`src/rtl/rv_pipe_pkg.sv`:
```
// Shared definitions for the RV32 pipeline sequencing logic: FSM state
// encodings, the hazard control bundle and NOP field values.
package rv_pipe_pkg;

    typedef enum logic [1:0] {
        RUN      = 2'd0,
        MEM_WAIT = 2'd1,
        HALT     = 2'd2
    } state_t;

    // One bit per pipeline register control.
    typedef struct packed {
        logic pc_hold;
        logic ifid_hold;
        logic ifid_flush;
        logic idex_hold;
        logic idex_bubble;
        logic exmem_hold;
    } pipe_ctrl_t;

    // NOP values loaded by a flush or bubble. The ID/EX register also uses
    // them as its reset values, so a bubble is indistinguishable from reset.
    localparam logic [31:0] NOP_INSTR   = 32'h0000_0013;
    localparam logic        NOP_REG_WEN = 1'b0;
    localparam logic        NOP_DM_REQ  = 1'b0;
    localparam logic        NOP_DM_WEN  = 1'b0;

    localparam pipe_ctrl_t CTRL_IDLE = '{
        pc_hold: 1'b0, ifid_hold: 1'b0, ifid_flush: 1'b0,
        idex_hold: 1'b0, idex_bubble: 1'b0, exmem_hold: 1'b0};

    // While in reset the front registers are forced to NOPs.
    localparam pipe_ctrl_t CTRL_RESET = '{
        pc_hold: 1'b0, ifid_hold: 1'b0, ifid_flush: 1'b1,
        idex_hold: 1'b0, idex_bubble: 1'b1, exmem_hold: 1'b0};

    // Freeze the whole pipeline up to and including EX/MEM.
    localparam pipe_ctrl_t CTRL_ALL_HOLD = '{
        pc_hold: 1'b1, ifid_hold: 1'b1, ifid_flush: 1'b0,
        idex_hold: 1'b1, idex_bubble: 1'b0, exmem_hold: 1'b1};

    // Discard the wrong-path instructions in IF/ID and ID.
    localparam pipe_ctrl_t CTRL_REDIRECT = '{
        pc_hold: 1'b0, ifid_hold: 1'b0, ifid_flush: 1'b1,
        idex_hold: 1'b0, idex_bubble: 1'b1, exmem_hold: 1'b0};

    // Keep the consumer in ID and send a bubble behind the load.
    localparam pipe_ctrl_t CTRL_LOAD_USE = '{
        pc_hold: 1'b1, ifid_hold: 1'b1, ifid_flush: 1'b0,
        idex_hold: 1'b0, idex_bubble: 1'b1, exmem_hold: 1'b0};

    // Frozen after a watchdog timeout; ID/EX also presents a NOP.
    localparam pipe_ctrl_t CTRL_HALT = '{
        pc_hold: 1'b1, ifid_hold: 1'b1, ifid_flush: 1'b0,
        idex_hold: 1'b1, idex_bubble: 1'b1, exmem_hold: 1'b1};

endpackage

```
`src/rtl/pipe_hazard_detect.sv`:
```
// Load-use hazard comparator: flags an ID instruction that reads the
// destination of a load currently in EX. x0 is never a real dependency.
module pipe_hazard_detect
    import rv_pipe_pkg::*;
(
    input  logic [4:0] id_rs1_addr,
    input  logic [4:0] id_rs2_addr,
    input  logic       id_rs1_used,
    input  logic       id_rs2_used,
    input  logic [4:0] ex_rd_addr,
    input  logic       ex_load,
    output logic       load_use
);

    logic rs1_match;
    logic rs2_match;

    assign rs1_match = id_rs1_used && (id_rs1_addr == ex_rd_addr);
    assign rs2_match = id_rs2_used && (id_rs2_addr == ex_rd_addr);
    assign load_use  = ex_load && (ex_rd_addr != 5'd0) && (rs1_match || rs2_match);

endmodule

```
`src/rtl/pipe_hazard_ctrl.sv`:
```
// Pipeline sequencing controller: turns load-use hazards, EX redirects and
// data-memory waits into hold/flush/bubble controls, with a memory-wait
// watchdog and a saturating stall counter.
module pipe_hazard_ctrl
    import rv_pipe_pkg::*;
#(
    parameter int CNT_W       = 16,
    parameter int MEM_TIMEOUT = 64,
    parameter int TO_W        = 8
) (
    input  logic             clk,
    input  logic             rst_n,
    input  logic [4:0]       id_rs1_addr_i,
    input  logic [4:0]       id_rs2_addr_i,
    input  logic             id_rs1_used_i,
    input  logic             id_rs2_used_i,
    input  logic [4:0]       ex_rd_addr_i,
    input  logic             ex_load_i,
    input  logic             ex_redirect_i,
    input  logic             mem_req_i,
    input  logic             mem_ready_i,
    output logic             pc_hold_o,
    output logic             ifid_hold_o,
    output logic             ifid_flush_o,
    output logic             idex_hold_o,
    output logic             idex_bubble_o,
    output logic             exmem_hold_o,
    output logic             err_o,
    output logic [1:0]       state_o,
    output logic [CNT_W-1:0] stall_cnt_o
);

    state_t           state;
    logic [TO_W-1:0]  wait_cnt;
    logic [CNT_W-1:0] stall_cnt;
    logic             err;
    logic             load_use;
    logic             mem_stall;
    pipe_ctrl_t       ctrl;

    pipe_hazard_detect u_detect (
        .id_rs1_addr (id_rs1_addr_i),
        .id_rs2_addr (id_rs2_addr_i),
        .id_rs1_used (id_rs1_used_i),
        .id_rs2_used (id_rs2_used_i),
        .ex_rd_addr  (ex_rd_addr_i),
        .ex_load     (ex_load_i),
        .load_use    (load_use)
    );

    // In RUN a new access stalls only if the memory is not ready at once;
    // once waiting, only the ready strobe matters.
    assign mem_stall = (state == MEM_WAIT) ? !mem_ready_i
                                           : (mem_req_i && !mem_ready_i);

    // Select this cycle's controls; reset forces NOPs in asynchronously.
    always_comb begin
        ctrl = CTRL_IDLE;
        if (!rst_n) begin
            ctrl = CTRL_RESET;
        end else begin
            case (state)
                RUN, MEM_WAIT: begin
                    if (mem_stall)          ctrl = CTRL_ALL_HOLD;
                    else if (ex_redirect_i) ctrl = CTRL_REDIRECT;
                    else if (load_use)      ctrl = CTRL_LOAD_USE;
                    else                    ctrl = CTRL_IDLE;
                end
                HALT:    ctrl = CTRL_HALT;
                default: ctrl = CTRL_IDLE;
            endcase
        end
    end

    // Sequencing state, watchdog, sticky error and stall statistics.
    always_ff @(posedge clk or negedge rst_n) begin
        if (!rst_n) begin
            state     <= RUN;
            wait_cnt  <= '0;
            err       <= 1'b0;
            stall_cnt <= '0;
        end else begin
            if (ctrl.pc_hold && (state != HALT) && (stall_cnt != '1)) begin
                stall_cnt <= stall_cnt + CNT_W'(1);
            end
            case (state)
                RUN: begin
                    if (mem_stall) begin
                        state    <= MEM_WAIT;
                        wait_cnt <= TO_W'(1);
                    end
                end
                MEM_WAIT: begin
                    if (mem_ready_i) begin
                        state    <= RUN;
                        wait_cnt <= '0;
                    end else begin
                        wait_cnt <= wait_cnt + TO_W'(1);
                        if ((MEM_TIMEOUT != 0) && (wait_cnt == TO_W'(MEM_TIMEOUT))) begin
                            state <= HALT;
                            err   <= 1'b1;
                        end
                    end
                end
                HALT: begin
                    state <= HALT;
                end
                default: begin
                    state    <= RUN;
                    wait_cnt <= '0;
                end
            endcase
        end
    end

    assign pc_hold_o     = ctrl.pc_hold;
    assign ifid_hold_o   = ctrl.ifid_hold;
    assign ifid_flush_o  = ctrl.ifid_flush;
    assign idex_hold_o   = ctrl.idex_hold;
    assign idex_bubble_o = ctrl.idex_bubble;
    assign exmem_hold_o  = ctrl.exmem_hold;
    assign err_o         = err;
    assign state_o       = state;
    assign stall_cnt_o   = stall_cnt;

endmodule

```
`config.mk`:
```
export PLATFORM = ihp-sg13g2
export DESIGN_NAME = pipe_hazard_ctrl
export DESIGN_NICKNAME = d
export VERILOG_FILES = /design/src/rtl/rv_pipe_pkg.sv /design/src/rtl/pipe_hazard_detect.sv /design/src/rtl/pipe_hazard_ctrl.sv
export SDC_FILE = /design/constraint.sdc
export NUM_CORES = 1
export LEC_CHECK = 0
export ABC_AREA = 1
export BUFFER_PORTS_ARGS = -buffer_cell sg13g2_buf_4
export CORE_UTILIZATION = 50
export CTS_BUF_LIST = sg13g2_buf_8
export CTS_CLUSTER_SIZE = 8
export DETAILED_ROUTE_END_ITERATION = 12
export MAX_ROUTING_LAYER = Metal4
export PLACE_DENSITY = 0.86
export SLEW_MARGIN = 0
export SYNTH_ARGS = -nofsm -noshare
export SYNTH_HDL_FRONTEND = slang
export SYNTH_SLANG_ARGS = --single-unit
```
`constraint.sdc`:
```
create_clock -name clk -period 1.6 [get_ports clk]
set_clock_uncertainty 0.05 [all_clocks]
set_input_delay 0.08 -clock clk [delete_from_list [all_inputs] [get_ports clk]]
set_output_delay 0.08 -clock clk [all_outputs]
set_load 0.01 [all_outputs]
```
==> flow_metrics.env, run 1 <==
export IMPL_status="finished clean"
export IMPL_power_per_cell_area_mw_per_mm2=502
export IMPL_holdWs_ps=144
export IMPL_cp_max_fo=8
export IMPL_nFillCells=286
export IMPL_grt_pass1_vias=1608
export IMPL_cts_buffers=5
export IMPL_finalWirelength_mm=5.70
export IMPL_maxCapViolations=0
export IMPL_reg2reg_depth=11
export IMPL_worstSetupPathDepth=11
export IMPL_wl_metal3_mm=2.43
export IMPL_clock_root_buffer="buf_8"
export IMPL_grt_use_total_pct=9.11
export IMPL_antenna_cells=0
export IMPL_overflow=0
export IMPL_startpoint_type="flop"
export IMPL_synth_area_top_cells="dfrbpq_1 44%, nand2_1 10%, nor2_1 7.2%, inv_1 6.5%, nand3_1 6.3%"
export IMPL_syn_inst=229
export IMPL_yosys_area_top_type_share_pct=43.9
export IMPL_cp_startpoint="stall_cnt_o[1]"
export IMPL_die_area_sq_mm=0.0127
export IMPL_antenna_found_initial=0
export IMPL_gp_congestion=0.585
export IMPL_cp_required_ps=1580
export IMPL_worstPathCellList="nand2_2 > nor3_2 > nand4_1 > nor3_2 > nand3_1 > nor3_2 > nand3_1 > buf_4 > nand2_1 > nand2_2 > nand2_2"
export IMPL_grt_pass1_wl_mm=9.37
export IMPL_holdCritPathClass="primary input to flop"
export IMPL_setup_viol=0
export IMPL_cts_buffer_depth=2
export IMPL_synthesis_area_sq_mm=0.00301
export IMPL_clk_latency_ps=140
export IMPL_wl_per_cell_microns=19.0
export IMPL_start_util_pct=51.6
export IMPL_yosys_register_bits=27
export IMPL_worstSetupPathType="flop to flop"
export IMPL_route_detailed_drc=0
export IMPL_vias_per_cell=5.21
export IMPL_hold_buffers=0
export IMPL_yosys_area_top_type="dfrbpq_1"
export IMPL_die_h_microns=113
export IMPL_dp_hpwl_mm=4.73
export IMPL_intPower_mw=1.53
export IMPL_rsz0062_at_grt="yes"
export IMPL_drt_iter0_markers=89
export IMPL_htreeDepth=2
export IMPL_taps=0
export IMPL_wl_metal2_mm=3.17
export IMPL_p_leak_nw=143
export IMPL_synth_yosys_warnings=1
export IMPL_comb_power_share_pct=26.5
export IMPL_ant_nets=0
export IMPL_relSlewSlack_pct=90.1
export IMPL_drv_slew=0
export IMPL_crit_family="simple AND/OR/NAND/NOR gates"
export IMPL_synth_top_flop_cell="dfrbpq_1"
export IMPL_io_pins=48
export IMPL_std_cell_rows=20
export IMPL_cts_clk_slew_worst_paths_ps=30
export IMPL_critPathCaptureType="flop"
export IMPL_nNetsFinal=324
export IMPL_netlist_cell_type_count=22
export IMPL_critPathArrivalTime_ps=1520
export IMPL_tightest_slew_ps=247
export IMPL_post_place_cells=289
export IMPL_dr_pass1_iters=4
export IMPL_clkPwrFrac_pct=19.1
export IMPL_crit_slowest_cell="dfrbpq_2"
export IMPL_metal4_wirelength_microns=98
export IMPL_grt_max_degree=9
export IMPL_top_layer="Metal4"
export IMPL_yosys_cell_count_top_type="nand2_1"
export IMPL_fin_cells=300
export IMPL_fmax_mhz=649
export IMPL_p_sw_share_pct=23.9
export IMPL_io_buffer_count=47
export IMPL_p_sw_mw=0.480
export IMPL_cts_tree="built"
export IMPL_synth_common_cells="43 x nand2_1, 36 x inv_1, 30 x nor2_1"
export IMPL_synth_avg_cell_area_sq_um=13.2
export IMPL_slowest_delay_ps=190
export IMPL_r2r_slack_ps=60
export IMPL_synthToLayoutAreaGrowth_pct=32.8
export IMPL_fin_crit_sh_pct=96.2
export IMPL_rr_endpoint="stall_cnt_o[12]"
export IMPL_p_seq_share_pct=54.5
export IMPL_path_buf_inv=1
export IMPL_core_area_sq_mm=0.00584
export IMPL_drive_above_1_share_pct=28.0
export IMPL_hold_viol_final=0
export IMPL_seq_area_frac_synth_pct=43.9
export IMPL_fp_dieW_microns=113
export IMPL_synthesis_nets=252
export IMPL_fin_crit_ps=1540
export IMPL_cts_sinks=27
export IMPL_vdd_drop_max_uv=3240
export IMPL_crit_end="stall_cnt_o[12]"
export IMPL_drv_fanout=0
export IMPL_vias=1564
export IMPL_reg2reg_from="stall_cnt_o[1]"
cell type report:
type / instances / area (sq um) / area share [%]
repair buffers: 69 / 858 / 21.5
inverters: 36 / 198 / 4.95
clock buffers: 5 / 118 / 2.95
flip-flops and latches: 27 / 1330 / 33.2
multi-input cells: 162 / 1490 / 37.3
clock inverters: 1 / 5.44 / 0.136
power by group through the flow:
stage          clock network [mW]  logic (mW)  registers (mW)
2_1_floorplan                   0       0.250            1.12
3_3_place_gp                    0       0.512            1.10
3_5_place_dp                    0       0.523            1.10
4_1_cts                     0.389       0.526            1.09
5_1_grt                     0.422       0.588            1.10
6_report                    0.383       0.532            1.09
metal layers:
metal | up-vias | GRT usage [%]
Metal4 | 0 | 0
Metal5 | - | -
Metal2 | 656 | 17.3
Metal1 | 884 | -
Metal3 | 24 | 9.82
layout by cell type, fill, tap and decap left out, types with 2 or more instances in the layout:
cell      instances
buf_4            49
inv_1            36
nand2_1          31
nor2_1           30
dfrbpq_1         25
nand2_2          23
nand3_1          21
buf_1            19
nor2b_1          12
nor3_1           10
xor2_1            6
a21oi_1           5
o21ai_1           5
buf_8             5
xnor2_1           3
nor4_1            3
nand2b_1          3
nor3_2            3
nand4_1           2
nand3b_1          2
dfrbpq_2          2
per-stage QoR:
step / setup WS [ps] / utilization [%] / power [mW] / TNS [ps] / area [sq um]
finish: 60.2 / 68.4 / 2.01 / 0 / 4000
global route: -107 / 68.4 / 2.11 / -1430 / 4000
CTS: 10.7 / 67.0 / 2.00 / 0 / 3910
detailed placement: 33.8 / 64.6 / 1.62 / 0 / 3770
global placement: 112 / 64.6 / 1.61 / 0 / 3770
floorplan: 29.0 / - / 1.37 / 0 / 3010
cells by family after synthesis:
family,count (synthesis),share of synthesized area [%]
buffers and inverters,40,7.95
AND/OR/NAND/NOR,141,40.0
AO/OA/AOI/OAI,12,3.79
flip-flops,27,43.9
XOR/XNOR,9,4.34
flip-flops by register name, indices dropped and copies added (netlist names):
name / cells
stall_cnt_o: 16
state_o: 2
wait_cnt: 8
err_o: 1
how the worst min path moves through the flow:
stage | start | to | cells past startpoint
6_report | mem_ready_i | state_o[0] | 4
5_1_grt | mem_ready_i | state_o[0] | 4
4_1_cts | mem_ready_i | state_o[0] | 4
3_5_place_dp | err_o | err_o | 1
3_3_place_gp | err_o | err_o | 1
2_1_floorplan | rst_n | err_o | 0
worst register-to-register path, stage delays in order, from the launching register on:
cell	delay (ps)
dfrbpq_2	190
nand2_2	60
nor3_2	120
nand4_1	170
nor3_2	140
nand3_1	130
nor3_2	120
nand3_1	180
buf_4	150
nand2_1	50
nand2_2	50
nand2_2	30
what timing repair did:
action	in CTS	in global routing
gates cloned	0	0
setup buffers	2	4
resized for setup	0	20
endpoints found under the setup margin	7	16
pin swaps	1	8
Power figures use the tool's default switching activity.
==> inputs of run 2 (changes only) <==
- CORE_ASPECT_RATIO: unset -> 0.8
==> flow_metrics.env, run 2 (synthesized netlist as in run 1, its figures left out) <==
export IMPL_grt_pass1_vias=1629
export IMPL_fin_crit_sh_pct=97.4
export IMPL_die_h_microns=104
export IMPL_antenna_found_initial=0
export IMPL_core_area_sq_mm=0.00555
export IMPL_hold_buffers=0
export IMPL_wl_per_cell_microns=20.7
export IMPL_cts_buffer_depth=2
export IMPL_clock_root_buffer="buf_8"
export IMPL_crit_slowest_cell="dfrbpq_2"
export IMPL_critPathCaptureType="flop"
export IMPL_clkPwrFrac_pct=19.2
export IMPL_p_sw_mw=0.491
export IMPL_p_leak_nw=125
export IMPL_nFillCells=265
export IMPL_taps=0
export IMPL_overflow=0
export IMPL_gp_congestion=0.554
export IMPL_holdWs_ps=99.2
export IMPL_timing_critical_path_mode_cell="nor3_2"
export IMPL_cts_tree="built"
export IMPL_setup_viol=0
export IMPL_synthToLayoutAreaGrowth_pct=33.0
export IMPL_fmax_mhz=641
export IMPL_dr_pass1_iters=4
export IMPL_vdd_drop_max_uv=6860
export IMPL_final_common_cell="buf_4"
export IMPL_reg2reg_depth=11
export IMPL_p_seq_share_pct=54.6
export IMPL_drv_fanout=0
export IMPL_fp_dieW_microns=122
export IMPL_reg2reg_from="stall_cnt_o[1]"
export IMPL_status="finished clean"
export IMPL_r2r_slack_ps=40
export IMPL_nNetsFinal=329
export IMPL_relSlewSlack_pct=88.9
export IMPL_largest_reg_flops=16
export IMPL_vias_per_cell=5.35
export IMPL_power_per_cell_area_mw_per_mm2=503
export IMPL_cp_max_fo=7
export IMPL_finalWirelength_mm=6.32
export IMPL_drive_above_1_share_pct=25.2
export IMPL_ant_nets=0
export IMPL_p_sw_share_pct=24.3
export IMPL_fin_crit_ps=1560
export IMPL_critPathArrivalTime_ps=1530
export IMPL_start_util_pct=54.2
export IMPL_rsz0062_at_grt="yes"
export IMPL_final_util_pct=72.2
export IMPL_worstSetupPathType="flop to flop"
export IMPL_dp_hpwl_mm=5.06
export IMPL_io_buffer_count=47
export IMPL_comb_power_share_pct=26.2
export IMPL_crit_family="simple AND/OR/NAND/NOR gates"
export IMPL_grt_pass1_wl_mm=10.0
export IMPL_htreeDepth=2
export IMPL_rr_endpoint="stall_cnt_o[6]"
export IMPL_cts_buffers=5
export IMPL_std_cell_rows=17
export IMPL_hold_viol_final=0
export IMPL_drv_slew=0
export IMPL_clk_latency_ps=140
export IMPL_tightest_slew_ps=278
export IMPL_worstPathCellList="nand2_2 > nor3_2 > nand4_1 > nor3_2 > nand3_1 > nor3_2 > nand3_1 > buf_1 > nand2_2 > nand2_1 > nand2_1"
export IMPL_vias=1633
export IMPL_cp_required_ps=1570
export IMPL_grt_use_total_pct=9.77
export IMPL_path_buf_inv=1
export IMPL_intPower_mw=1.53
export IMPL_slowest_delay_ps=190
export IMPL_antenna_cells=0
export IMPL_grt_max_degree=9
export IMPL_route_detailed_drc=0
export IMPL_cts_sinks=27
export IMPL_holdCritPathClass="primary input to async pin"
export IMPL_die_area_sq_mm=0.0127
export IMPL_startpoint_type="flop"
export IMPL_cts_clk_slew_worst_paths_ps=30
export IMPL_final_cell_mix="48 x buf_4, 38 x nand2_1, 37 x inv_1"
export IMPL_maxCapViolations=0
export IMPL_io_pins=48
export IMPL_drt_iter0_markers=145
## run 2: cell type report
type | count | area, sq um | area share (%)
Clock buffer | 5 | 118 | 2.94
Multi-Input combinational cell | 162 | 1470 | 36.7
Clock inverter | 1 | 5.44 | 0.136
Timing Repair Buffer | 74 | 887 | 22.1
Inverter | 36 | 196 | 4.89
Sequential cell | 27 | 1330 | 33.2
## run 2: repair_timing
| item | CTS | global route |
|---|---|---|
| cloned | 0 | 0 |
| gates resized for setup | 2 | 10 |
| pin swaps | 1 | 6 |
| setup buffers | 6 | 4 |
| endpoints found under the setup margin | 11 | 14 |
| endpoints found under the hold margin | 0 | 0 |
## run 2: power by group through the flow
stage          clock network, mW  registers (mW)  logic (mW)
2_1_floorplan                  0            1.12       0.250
3_3_place_gp                   0            1.10       0.512
3_5_place_dp                   0            1.10       0.525
4_1_cts                    0.395            1.09       0.529
5_1_grt                    0.422            1.11       0.589
6_report                   0.387            1.10       0.529
## run 2: layer usage
metal	wire (microns)	track usage, %
Metal5	0	-
Metal4	322	0
Metal3	2490	10.1
Metal2	3510	19.0
## run 2: through the flow
stage | cell area [sq um] | setup slack, ps | total power [mW] | cells | setup TNS, ps
2_1_floorplan | 3010 | 29.0 | 1.37 | 229 | 0
3_3_place_gp | 3770 | 64.8 | 1.61 | 289 | 0
3_5_place_dp | 3770 | -12.5 | 1.63 | 289 | -23.2
4_1_cts | 3940 | 8.54 | 2.02 | 301 | 0
5_1_grt | 4010 | -102 | 2.12 | 305 | -1140
6_report | 4010 | 40.9 | 2.02 | 305 | 0
## run 2: worst max path at each step
| stage | endpoint | startpoint | cells past startpoint |
|---|---|---|---|
| final | stall_cnt_o[6] | stall_cnt_o[1] | 11 |
| after global routing | stall_cnt_o[6] | stall_cnt_o[1] | 11 |
| after CTS | stall_cnt_o[8] | stall_cnt_o[0] | 11 |
| after detailed placement | stall_cnt_o[8] | stall_cnt_o[0] | 11 |
| after global placement | stall_cnt_o[8] | stall_cnt_o[3] | 11 |
| after floorplan | stall_cnt_o[7] | stall_cnt_o[0] | 11 |
## run 2: worst register-to-register path: stages (launching register included)
cell      delay [ps]
dfrbpq_2         190
nand2_2           70
nor3_2           110
nand4_1          180
nor3_2           130
nand3_1          130
nor3_2           130
nand3_1          160
buf_1            110
nand2_2           70
nand2_1           60
nand2_1           40
